==> src/rtl/obstacle_field_controller_pkg.sv <==
// Shared constants, FSM state encoding and small helpers for the obstacle field.
package obstacle_field_controller_pkg;

    localparam int COORD_W_DEF   = 10;
    localparam int SCREEN_W_DEF  = 640;
    localparam int OBS_WIDTH_DEF = 30;

    typedef enum logic [1:0] {
        ST_IDLE   = 2'd0,
        ST_RUN    = 2'd1,
        ST_PAUSED = 2'd2
    } state_t;

    // Saturating increment used by the level speed ramp.
    function automatic logic [3:0] speed_step(input logic [3:0] cur, input logic [3:0] max);
        return (cur >= max) ? max : cur + 4'd1;
    endfunction

endpackage

==> src/rtl/obstacle_field_controller_slot.sv <==
// One obstacle channel: holds position/valid, moves left on each tick, retires at the
// left edge or on a hit, and accepts a spawn load while free.
module obstacle_field_controller_slot #(
    parameter int COORD_W  = 10,
    parameter int SCREEN_W = 640
) (
    input  logic               clk,
    input  logic               rst,
    input  logic               tick,
    input  logic [3:0]         speed,
    input  logic               load,
    input  logic [COORD_W-1:0] load_y,
    input  logic               hit,
    output logic [COORD_W-1:0] x,
    output logic [COORD_W-1:0] y,
    output logic               active,
    output logic               hit_evt
);

    logic [COORD_W-1:0] step;

    assign step    = COORD_W'(speed);
    // A hit only counts against a live obstacle on a processing tick.
    assign hit_evt = tick && active && hit;

    // Slot state: hit beats retirement beats movement; load only lands on a free slot.
    always_ff @(posedge clk or negedge rst) begin
        if (!rst) begin
            x      <= '0;
            y      <= '0;
            active <= 1'b0;
        end else if (tick) begin
            if (active) begin
                if (hit) begin
                    active <= 1'b0;
                end else if (x < step) begin
                    active <= 1'b0;
                end else begin
                    x <= x - step;
                end
            end else if (load) begin
                active <= 1'b1;
                x      <= COORD_W'(SCREEN_W);
                y      <= load_y;
            end
        end
    end

endmodule

==> src/rtl/obstacle_field_controller.sv <==
// Multi-slot obstacle controller: run/pause FSM, spawn scheduling onto the lowest free
// slot, level-based speed ramp and packing of per-slot state onto flat output buses.
//
//  state     | meaning
//  ----------+-----------------------------------------------
//  ST_IDLE   | waiting for start, everything at reset values
//  ST_RUN    | game ticks move, retire and spawn obstacles
//  ST_PAUSED | all state frozen until pause drops
module obstacle_field_controller
    import obstacle_field_controller_pkg::*;
#(
    parameter int NUM_OBS     = 4,
    parameter int COORD_W     = COORD_W_DEF,
    parameter int SCREEN_W    = SCREEN_W_DEF,
    parameter int OBS_WIDTH   = OBS_WIDTH_DEF,
    parameter int Y_BASE      = 50,
    parameter int Y_RAND_W    = 8,
    parameter int SPAWN_GAP   = 40,
    parameter int SPEED_INIT  = 2,
    parameter int SPEED_MAX   = 8,
    parameter int LEVEL_TICKS = 600
) (
    input  logic                       clk,
    input  logic                       rst,
    input  logic                       game_en,
    input  logic                       start,
    input  logic                       pause,
    input  logic [15:0]                rand_in,
    input  logic [NUM_OBS-1:0]         hit_in,
    output logic [NUM_OBS*COORD_W-1:0] obs_x,
    output logic [NUM_OBS*COORD_W-1:0] obs_y,
    output logic [NUM_OBS-1:0]         obs_active,
    output logic [COORD_W-1:0]         obs_size,
    output logic [3:0]                 speed,
    output logic                       spawn_pulse,
    output logic                       hit_pulse,
    output logic                       running
);

    localparam int SC_W = (SPAWN_GAP > 1) ? $clog2(SPAWN_GAP) : 1;
    localparam int LV_W = (LEVEL_TICKS > 1) ? $clog2(LEVEL_TICKS) : 1;

    if (NUM_OBS < 1 || NUM_OBS > 8) begin : g_chk_num
        $error("NUM_OBS must be in 1..8");
    end
    if (Y_RAND_W < 1 || Y_RAND_W > 16) begin : g_chk_rand
        $error("Y_RAND_W must be in 1..16");
    end
    if (Y_BASE + (1 << Y_RAND_W) - 1 > (1 << COORD_W) - 1) begin : g_chk_y
        $error("Y_BASE + 2^Y_RAND_W - 1 does not fit COORD_W");
    end
    if (SCREEN_W > (1 << COORD_W) - 1) begin : g_chk_x
        $error("SCREEN_W does not fit COORD_W");
    end

    state_t             state, state_nxt;
    logic               tick;
    logic               spawn_due;
    logic               found;
    logic [NUM_OBS-1:0] slot_active;
    logic [NUM_OBS-1:0] load_vec;
    logic [NUM_OBS-1:0] hit_evt;
    logic [COORD_W-1:0] slot_x [NUM_OBS];
    logic [COORD_W-1:0] slot_y [NUM_OBS];
    logic [COORD_W-1:0] load_y;
    logic [SC_W-1:0]    spawn_cnt;
    logic [LV_W-1:0]    lvl_cnt;
    logic               unused_rand;

    assign tick        = game_en && (state == ST_RUN);
    assign spawn_due   = tick && (spawn_cnt == '0);
    assign load_y      = COORD_W'(Y_BASE) + COORD_W'(rand_in[Y_RAND_W-1:0]);
    assign unused_rand = ^rand_in;
    assign running     = (state == ST_RUN);
    assign obs_size    = COORD_W'(OBS_WIDTH);
    assign obs_active  = slot_active;

    // FSM state register.
    always_ff @(posedge clk or negedge rst) begin
        if (!rst) state <= ST_IDLE;
        else      state <= state_nxt;
    end

    // FSM next-state: IDLE is only left on start and only re-entered through reset.
    always_comb begin
        state_nxt = state;
        case (state)
            ST_IDLE:   if (start)  state_nxt = ST_RUN;
            ST_RUN:    if (pause)  state_nxt = ST_PAUSED;
            ST_PAUSED: if (!pause) state_nxt = ST_RUN;
            default:   state_nxt = ST_IDLE;
        endcase
    end

    // Lowest-index free slot, judged on occupancy at tick start.
    always_comb begin
        load_vec = '0;
        found    = 1'b0;
        for (int i = 0; i < NUM_OBS; i++) begin
            if (!found && !slot_active[i]) begin
                load_vec[i] = 1'b1;
                found       = 1'b1;
            end
        end
        if (!spawn_due) load_vec = '0;
    end

    // Spawn gap down-counter; parks at zero while every slot is busy.
    always_ff @(posedge clk or negedge rst) begin
        if (!rst) begin
            spawn_cnt <= '0;
        end else if (tick) begin
            if (spawn_cnt == '0) begin
                if (|load_vec) spawn_cnt <= SC_W'(SPAWN_GAP - 1);
            end else begin
                spawn_cnt <= spawn_cnt - SC_W'(1);
            end
        end
    end

    // Level counter and speed ramp; the new speed applies from the following tick.
    always_ff @(posedge clk or negedge rst) begin
        if (!rst) begin
            lvl_cnt <= '0;
            speed   <= 4'(SPEED_INIT);
        end else if (tick) begin
            if (lvl_cnt == LV_W'(LEVEL_TICKS - 1)) begin
                lvl_cnt <= '0;
                speed   <= speed_step(speed, 4'(SPEED_MAX));
            end else begin
                lvl_cnt <= lvl_cnt + LV_W'(1);
            end
        end
    end

    // Event strobes, one cycle after the tick that caused them.
    always_ff @(posedge clk or negedge rst) begin
        if (!rst) begin
            spawn_pulse <= 1'b0;
            hit_pulse   <= 1'b0;
        end else begin
            spawn_pulse <= |load_vec;
            hit_pulse   <= |hit_evt;
        end
    end

    for (genvar i = 0; i < NUM_OBS; i++) begin : g_slot
        obstacle_field_controller_slot #(
            .COORD_W  (COORD_W),
            .SCREEN_W (SCREEN_W)
        ) u_slot (
            .clk     (clk),
            .rst     (rst),
            .tick    (tick),
            .speed   (speed),
            .load    (load_vec[i]),
            .load_y  (load_y),
            .hit     (hit_in[i]),
            .x       (slot_x[i]),
            .y       (slot_y[i]),
            .active  (slot_active[i]),
            .hit_evt (hit_evt[i])
        );
        assign obs_x[i*COORD_W +: COORD_W] = slot_x[i];
        assign obs_y[i*COORD_W +: COORD_W] = slot_y[i];
    end

endmodule

==> config.mk <==
export PLATFORM = ihp-sg13g2
export DESIGN_NAME = obstacle_field_controller
export DESIGN_NICKNAME = d
export VERILOG_FILES = /design/src/rtl/obstacle_field_controller_pkg.sv /design/src/rtl/obstacle_field_controller_slot.sv /design/src/rtl/obstacle_field_controller.sv
export SDC_FILE = /design/constraint.sdc
export NUM_CORES = 1
export LEC_CHECK = 0
export ABC_AREA = 1
export BUFFER_PORTS_ARGS = -buffer_cell sg13g2_buf_2
export CAP_MARGIN = 20
export CORE_UTILIZATION = 25
export DETAILED_ROUTE_END_ITERATION = 16
export REMOVE_ABC_BUFFERS = 1
export SYNTH_ARGS = -nofsm -noshare
export SYNTH_HDL_FRONTEND = slang
export SYNTH_SLANG_ARGS = --single-unit
==> constraint.sdc <==
create_clock -name clk -period 1.95 [get_ports clk]
set_clock_uncertainty 0.05 [all_clocks]
set_input_delay 0.2925 -clock clk [delete_from_list [all_inputs] [get_ports clk]]
set_output_delay 0.2925 -clock clk [all_outputs]
set_load 0.01 [all_outputs]
==> flow_summary_export.csv, run 1 <==
group,metric,value,unit
logic_synthesis,ys.flop_type,"dfrbpq_1",
clock_network,cts_max_path_buffers,2,
route,routedWlPerCell,24.4,um
global_routing,grt_usage,0.0501,
layout,n_antenna_cell,0,
logic_synthesis,yosysWarnings,1,
logic_synthesis,synth_area_per_cell,14.6,sq um
sta,slew_violations,0,
clock_network,cts_inserted_buffers,17,
die,fp-row-count,52,
die,fp.dieH,235,um
setup_path,arrival,1930,ps
power_and_ir_drop,pwr_density_cell,547,nW/um^2
sta,fmax,558,MHz
sta,finalCriticalPeriod,1790,ps
placement,dp_hpwl,16600,um
layout,finalCoreUtilization,0.304,
run,cap_violations,0,
route,ant_nets,0,
route,drtPass1Iterations,4,
global_routing,overflow,0,
layout,syn_to_final_growth,19.2,%
die,die_x,235,um
die,initial_core_util,0.255,
die,dieArea,55300,sq um
logic_synthesis,synth.yosys.seq_area_share,0.508,
clock_network,cts_tree,"built",
worst_hold_path,hold_class,"in -> reg",
setup_path,critPathKind,"reg -> reg",
placement,gp_congestion,0.548,
route,vias,4730,
setup_path,worst-endpoint-required,2080,ps
logic_synthesis,yosysUniqueCellTypes,35,
route,drt_iter0_markers,192,
layout,drive_above_1_share,0.189,
setup_path,crit_fanout,6,
clock_network,htree_num_levels,4,
layout,final_common_cell,"nand2_1",
sta,rsz0062_at_grt,"true",
sta,finalHoldViolCount,0,
route,drc,0,
placement,io_buffers,103,
sta,worstMarginPinSlew,287,ps
die,core-area,39200,sq um
power_and_ir_drop,ir_drop,13.9,mV
clock_network,clock-sinks,104,
power_and_ir_drop,p_leak,1.76,uW
logic_synthesis,ys_ff_latch,104,
status,violations,"max-fanout violations",
sta,slew_headroom,0.885,
sta,setup_viol,0,
route,wl,20900,um
setup_path,end_kind,"flop",
sta,fin_crit_sh,0.919,
logic_synthesis,syn_inst,686,
clock_network,root_buffer,"buf_8",
logic_synthesis,synth_area,10000,sq um
global_routing,grt_pass1_wl,31600,um
status,status,"finished, violations left",
layout,finalNetCount,875,
global_routing,antenna_found_initial,0,
clock_network,clkTransAtPathRegs,30,ps
sta,drv_fanout,1,
global_routing,grt_max_degree,17,
global_routing,grt_pass1_vias,4756,
die,ios,126,
layout,final_cell_mix,"nand2_1 (194), buf_2 (108), dfrbpq_1 (102), buf_1 (72), inv_1 (70)",
power_and_ir_drop,power,6530,uW
die,nWellTaps,0,
clock_network,clk_latency,300,ps
setup_path,start_kind,"flop",
route,via_per_inst,5.53,
worst max-delay path, cell delays in order, from the launching register on:
cell	delay, ps
dfrbpq_2	220
inv_4	70
nor2_2	60
o21ai_1	150
nand2_2	90
nand3_1	80
buf_1	90
buf_1	60
buf_1	60
buf_1	60
buf_1	60
buf_1	60
buf_1	70
buf_1	70
buf_1	70
buf_1	60
nand3_1	60
a21oi_1	90
nand3_1	90
nand2_1	50
cell type report:
class / instances / area, sq um
Clock buffer: 17 / 749
Tie cell: 14 / 102
Timing Repair Buffer: 181 / 1520
Clock inverter: 8 / 43.5
Multi-Input combinational cell: 465 / 4040
Inverter: 67 / 388
Sequential cell: 104 / 5100
Fill cell: 2663 / 27300
worst paths after layout:
path | cells after the start | slack [ps] | to | startpoint
worst min register to register | 1 | 230 | lvl_cnt[2] | lvl_cnt[2]
worst max-delay path | 19 | 160 | g_slot[0].u_slot.x[4] | speed[0]
max in group asynchronous | 3 | 1140 | spawn_cnt[5] | rst
min in group asynchronous | 1 | 190 | g_slot[1].u_slot.active | rst
worst min-delay path | 2 | 100 | state[0] | pause
worst max register to register | 19 | 160 | g_slot[0].u_slot.x[4] | speed[0]
through the flow:
stage / std cells / TNS, ps / hold slack, ps / setup WS [ps] / instance area [sq um]
finish: 856 / 0 / 97.8 / 158 / 11900
global route: 856 / -49.6 / 82.6 / -21.1 / 11900
CTS: 840 / 0 / 81.0 / 113 / 11800
detailed placement: 815 / 0 / 228 / 135 / 11000
global placement: 815 / 0 / 222 / 145 / 11000
floorplan: 650 / -4050 / 210 / -284 / 9630
registers in the layout, summed over array words and instances, names as in the netlist:
register / count
hit_pulse: 1
speed: 4
g_slot.u_slot.x: 40
g_slot.u_slot.active: 4
g_slot.u_slot.y: 36
spawn_pulse: 1
spawn_cnt: 6
state: 2
lvl_cnt: 10
power breakdown:
group | internal [uW] | switching, uW | total [uW]
clock network | 1240 | 619 | 1860
logic | 441 | 613 | 1050
registers | 3430 | 184 | 3620
total | 5120 | 1420 | 6530
Yosys cell counts (3+ instances only):
cell type / n / area, sq um
dfrbpq_1: 104 / 5090
and2_1: 9 / 81.6
buf_2: 8 / 72.6
nor3_1: 10 / 90.7
nand2_1: 194 / 1410
nand2_2: 14 / 152
xnor2_1: 13 / 189
nor2b_1: 9 / 81.6
xor2_1: 5 / 72.6
nor2_1: 32 / 232
a21oi_2: 3 / 43.5
nand4_1: 6 / 65.3
nor2_2: 5 / 54.4
o21ai_1: 52 / 472
buf_4: 5 / 72.6
buf_8: 5 / 118
nand2b_2: 3 / 43.5
nor3_2: 4 / 65.3
buf_1: 30 / 218
inv_1: 63 / 343
a21oi_1: 30 / 272
nand3_1: 65 / 590
layer usage:
layer   global-route usage  share of wire  routed length [um]  vias to the layer above
Metal3              0.0882           0.48               10100                       63
Metal5                   0              0                   0                        -
Metal4            0.000157          0.016                 328                        0
Metal2               0.114           0.50               10400                     2087
Metal1                   -              -                   -                     2580
timing repair:
item,in CTS,in global routing
setup buffers,0,16
setup endpoints to repair,0,37
hold endpoints to repair,0,0
hold buffers,0,0
resized for setup,0,6
logic make-up after synthesis:
logic type,Yosys count,share of synthesized area
other cells,2,0.00145
buf+inv,115,0.0865
simple gates,358,0.294
compound gates,89,0.0835
flops,104,0.508
xor+xnor,18,0.0261
(Power assumes the default switching activity.)
==> run 2, diff against run 1 <==
Settings changed: CTS_BUF_LIST set to sg13g2_buf_4.
==> flow_summary_export.csv, run 2 (synthesis results as in run 1) <==
group,metric,value,unit
sta,fmax,556,MHz
route,via_per_inst,5.50,
global_routing,grt_util_metal2,0.112,
layout,final_common_cell,"nand2_1",
setup_path,slowest_stage,"dfrbpq_1",
sta,finalCriticalPeriod,1800,ps
setup_path,ff2ff_path_depth,17,
sta,slew_violations,0,
clock_network,htree_num_levels,4,
layout,drive_above_1_share,0.189,
placement,placed_cell_area,11000,sq um
power_and_ir_drop,pwr_density_cell,477,nW/um^2
clock_network,holdBufCountCts,0,
route,drc,0,
global_routing,grt_pass1_vias,4770,
layout,regMostFlops,"g_slot.u_slot.x",
clock_network,clock-sinks,104,
placement,pre_cts_slack,135,ps
layout,largest_reg_flops,40,
die,nWellTaps,0,
global_routing,grt_usage,0.0501,
sta,setup_slack,151,ps
layout,final_cell_mix,"nand2_1 (194), buf_2 (109), dfrbpq_1 (103), buf_1 (71), inv_1 (70)",
setup_path,crit_fanout,6,
sta,finalHoldViolCount,0,
setup_path,worstReg2RegStart,"speed[1]",
route,vias,4711,
route,wl_metal2,10500,um
route,wl,20800,um
sta,fin_crit_sh,0.923,
layout,finalCoreUtilization,0.291,
setup_path,arrival,1940,ps
setup_path,critPathKind,"reg -> reg",
setup_path,r2r_slack,150,ps
sta,setup_viol,0,
route,drt_iter0_markers,162,
setup_path,cpPeakStageDelay,330,ps
die,fp.dieH,235,um
die,die_x,235,um
status,status,"finished, violations left",
layout,finalNetCount,875,
power_and_ir_drop,p_leak,1.77,uW
placement,dp_hpwl,16600,um
setup_path,worst_r2r_endpoint,"g_slot[0].u_slot.x[4]",
setup_path,cp_top_family,"buffers and inverters",
clock_network,cts_inserted_buffers,17,
setup_path,start_kind,"flop",
layout,final_area,11400,sq um
global_routing,top_usage_layer,"Metal2",
setup_path,critPathLaunch,"speed[1]",
clock_network,cts_max_path_buffers,2,
global_routing,antenna_found_initial,0,
global_routing,overflow,0,
setup_path,worst-endpoint-required,2090,ps
layout,n_antenna_cell,0,
global_routing,grt_pass1_wl,31600,um
die,core-area,39200,sq um
placement,gp_congestion,0.548,
worst_hold_path,hold_class,"in -> reg",
layout,top_regs,"g_slot.u_slot.x (40), g_slot.u_slot.y (36), lvl_cnt (10)",
sta,drv_fanout,1,
layout,fillers,2710,
setup_path,cp-endpoint,"g_slot[0].u_slot.x[4]",
sta,slew_headroom,0.889,
route,wl_metal4,173,um
route,metal3_wirelength,10100,um
status,violations,"max-fanout violations",
setup_path,cp_cell_sequence,"nor2_2, o21ai_1, nand2_2, nand3_1, buf_1, buf_1, buf_1, buf_1, buf_1, buf_1, buf_1, buf_1, buf_1, nand3_1, a21oi_1, nand3_1, nand2_1",
global_routing,grt_max_degree,17,
sta,worstMarginPinSlew,278,ps
die,ios,126,
layout,syn_to_final_growth,14.2,%
global_routing,grt_use_metal4,0,
placement,io_buffers,103,
die,fp-row-count,52,
clock_network,clkTransAtPathRegs,60,ps
power_and_ir_drop,ir_drop,6.69,mV
route,routedWlPerCell,24.3,um
setup_path,end_kind,"flop",
clock_network,root_buffer,"buf_4",
setup_path,crit_cells,17,
die,dieArea,55300,sq um
clock_network,clk_latency,310,ps
setup_path,cpMostUsedCell,"buf_1",
setup_path,cp_num_buf_inv,9,
clock_network,cts_tree,"built",
route,ant_nets,0,
run,cap_violations,0,
route,drtPass1Iterations,5,
global_routing,gr-usage-metal3,0.0901,
die,initial_core_util,0.255,
run 2: cell types whose count changed in the layout (fill, tap and decap cells not counted):
cell      previous run  this run
buf_16              16         0
buf_1               72        71
buf_8                1         0
buf_4                1        18
buf_2              108       109
dfrbpq_1           102       103
dfrbpq_2             2         1
run 2: cell type report:
class                      count  area, sq um  area share
clock inverter                 8         43.5     0.00381
tie                           14          102     0.00888
inverter                      67          388      0.0339
sequential                   104         5100       0.446
multi-input combinational    465         4040       0.354
clock buffer                  17          247      0.0216
timing repair buffer         181         1520       0.133
run 2: worst min-delay path by stage:
stage                     from         end  slack, ps  cells past startpoint
floorplan           lvl_cnt[2]  lvl_cnt[2]        210                      1
global placement    lvl_cnt[2]  lvl_cnt[2]        220                      1
detailed placement  lvl_cnt[2]  lvl_cnt[2]        230                      1
CTS                      pause    state[0]         70                      2
global route             pause    state[0]         40                      2
finish                   pause    state[0]         90                      2
run 2: stage by stage:
stage,total power [uW],hold WS (ps),TNS [ps],instances
floorplan,4160,210,-4050,650
global placement,4620,222,0,815
detailed placement,4650,228,0,815
CTS,5440,65.7,0,840
global route,5730,41.9,-46.3,856
finish,5450,91.0,0,856
run 2: routing by layer:
layer,share of wire,vias to the layer above
Metal5,0.0021,-
Metal4,0.0083,2
Metal3,0.49,47
Metal2,0.50,2088
Metal1,-,2574
run 2: report_power, final:
| group | total, uW | internal [uW] | switching [uW] |
|---|---|---|---|
| Sequential | 3600 | 3420 | 184 |
| Clock | 802 | 332 | 469 |
| Combinational | 1050 | 439 | 612 |
| Total | 5450 | 4190 | 1270 |
run 2: worst register-to-register path, delay by kind of cell (launching register included):
family                 cells  stage delay [ps]
and+or+nand+nor            6              460
buffers and inverters      9              620
DFF                        1              330
AOI/OAI and AO/OA          2              240
run 2: repair_timing:
| item | in CTS | in global routing |
|---|---|---|
| resized for setup | 0 | 6 |
| setup buffers | 0 | 16 |
| endpoints found under the setup margin | 0 | 40 |
==> run 3, diff against run 2 <==
Settings changed: ABC_AREA 1 to 0.
==> flow_summary_export.csv, run 3 <==
group,metric,value,unit
clock_network,post_cts_resized,0,
clock_network,clkTransAtPathRegs,60,ps
sta,fin_crit_sh,0.868,
clock_network,htree_num_levels,4,
route,via_per_inst,6.20,
layout,finalNetCount,827,
setup_path,arrival,1820,ps
die,dieArea,58100,sq um
die,nWellTaps,0,
die,core-area,41900,sq um
clock_network,root_buffer,"buf_4",
clock_network,cts_setup_buffers,0,
die,die_x,241,um
setup_path,start_kind,"flop",
power_and_ir_drop,pwr_density_cell,487,nW/um^2
layout,finalCoreUtilization,0.282,
global_routing,grt_usage,0.0534,
sta,worstMarginPinSlew,320,ps
layout,top_regs,"g_slot.u_slot.x (40), g_slot.u_slot.y (36), lvl_cnt (10)",
sta,setup_viol,0,
status,status,"finished, violations left",
sta,drv_fanout,1,
clock_network,clock-sinks,104,
layout,n_antenna_cell,0,
worst_hold_path,hp-start,"pause",
logic_synthesis,netlist_top_cells_area,"dfrbpq_1 (48%), o21ai_1 (6.3%), nand2_1 (4.8%)",
global_routing,grt_max_degree,17,
die,fp.dieH,241,um
power_and_ir_drop,p_leak,1.92,uW
sta,fin_setup_tns,0,ps
layout,final_cell_mix,"buf_2 (108), dfrbpq_1 (104), o21ai_1 (74), nand2_1 (70), buf_1 (63)",
layout,regMostFlops,"g_slot.u_slot.x",
setup_path,end_kind,"flop",
global_routing,overflow,0,
clock_network,holdBufCountCts,0,
logic_synthesis,synth_top_area_cell,"dfrbpq_1",
sta,slew_headroom,0.872,
logic_synthesis,synth_area,10600,sq um
logic_synthesis,yosysWarnings,1,
setup_path,worst_r2r_endpoint,"g_slot[2].u_slot.x[9]",
setup_path,r2r_slack,260,ps
die,ios,126,
logic_synthesis,synthTopCellsByCount,"dfrbpq_1 (104), o21ai_1 (74), nand2_1 (70), buf_1 (40), nor2_1 (38)",
logic_synthesis,synth_top_area_frac,0.480,
clock_network,cts_tree,"built",
setup_path,critPathKind,"reg -> reg",
placement,pre_cts_slack,294,ps
logic_synthesis,syn_inst,665,
layout,drive_above_1_share,0.177,
route,wl,23200,um
placement,dp_hpwl,18600,um
layout,final_cells,808,
route,drtPass1Iterations,4,
setup_path,crit_fanout,8,
worst_hold_path,min_to,"state[1]",
logic_synthesis,ys.flop_type,"dfrbpq_1",
sta,finalCriticalPeriod,1690,ps
route,routedWlPerCell,28.7,um
logic_synthesis,yosysUniqueCellTypes,37,
logic_synthesis,synth_area_per_cell,16.0,sq um
sta,setup_slack,257,ps
placement,placed_cells,783,
route,ant_nets,0,
route,drc,0,
placement,gp_congestion,0.500,
global_routing,grt_pass1_wl,35800,um
status,violations,"max-fanout violations",
clock_network,clk_latency,300,ps
logic_synthesis,yosysMostFrequentCell,"dfrbpq_1",
logic_synthesis,ys_ff_latch,104,
setup_path,ff2ff_path_depth,7,
clock_network,cts_inserted_buffers,17,
layout,final_common_cell,"buf_2",
die,fp-row-count,54,
run,cap_violations,0,
global_routing,grt_pass1_vias,5118,
sta,finalHoldViolCount,0,
sta,fmax,591,MHz
power_and_ir_drop,ir_drop,4.98,mV
logic_synthesis,synth.yosys.seq_area_share,0.480,
sta,rsz0062_at_grt,"false",
setup_path,worst-endpoint-required,2080,ps
sta,hold-worst-slack,94.5,ps
route,vias,5006,
layout,syn_to_final_growth,11.2,%
worst_hold_path,holdPathStages,2,
placement,io_buffers,103,
die,initial_core_util,0.253,
route,drt_iter0_markers,207,
global_routing,antenna_found_initial,0,
worst_hold_path,hold_class,"in -> reg",
layout,largest_reg_flops,40,
setup_path,worstReg2RegStart,"speed[0]",
clock_network,cts_max_path_buffers,2,
sta,slew_violations,0,
## run 3: worst max path at each step
stage / startpoint / endpoint / slack, ps / cells past startpoint
finish: speed[0] / g_slot[2].u_slot.x[9] / 260 / 7
detailed placement: speed[2] / g_slot[3].u_slot.x[8] / 290 / 8
global placement: speed[2] / g_slot[3].u_slot.x[8] / 300 / 8
floorplan: game_en / g_slot[1].u_slot.x[4] / -20 / 5
CTS: speed[2] / g_slot[3].u_slot.x[8] / 280 / 8
global route: speed[2] / g_slot[3].u_slot.x[8] / 130 / 8
## run 3: kinds of logic (layout without fill, tap and decap cells)
group / Yosys count / in the layout / share of synthesized area
simple gates: 287 / 287 / 0.252
compound gates: 127 / 127 / 0.120
flops: 104 / 104 / 0.480
buf+inv: 98 / 229 / 0.0767
xor+xnor: 31 / 31 / 0.0424
mux: 16 / 16 / 0.0273
other cells: 2 / 14 / 0.00137
## run 3: per-stage QoR
step	cell area, sq um	power, uW
after floorplan	10100	4370
after global placement	11500	4960
after detailed placement	11500	4990
after CTS	11800	5800
after global routing	11800	6050
final	11800	5760
## run 3: per-layer routing
metal / vias to the layer above / global-route usage / routed length (um)
Metal5: - / 0 / 6
Metal4: 2 / 0.000226 / 376
Metal3: 79 / 0.0884 / 10800
Metal2: 2303 / 0.129 / 12000
Metal1: 2622 / - / -
## run 3: critical path, stage by stage (launching register included)
cell      delay [ps]
dfrbpq_1         280
buf_1            230
nor2b_2          200
a221oi_1         120
a21o_1           190
nor3_1           260
and3_1           190
o21ai_1           60
## run 3: final cells by class
class / count / area, sq um
Clock buffer: 17 / 247
Clock inverter: 8 / 43.5
Fill cell: 2890 / 30100
Inverter: 32 / 174
Multi-Input combinational cell: 461 / 4700
Sequential cell: 104 / 5090
Tie cell: 14 / 102
Timing Repair Buffer: 172 / 1450
## run 3: where the power goes
group / internal (uW) / total [uW] / switching (uW)
sequential: 3460 / 3740 / 288
clock: 332 / 827 / 493
combinational: 516 / 1190 / 670
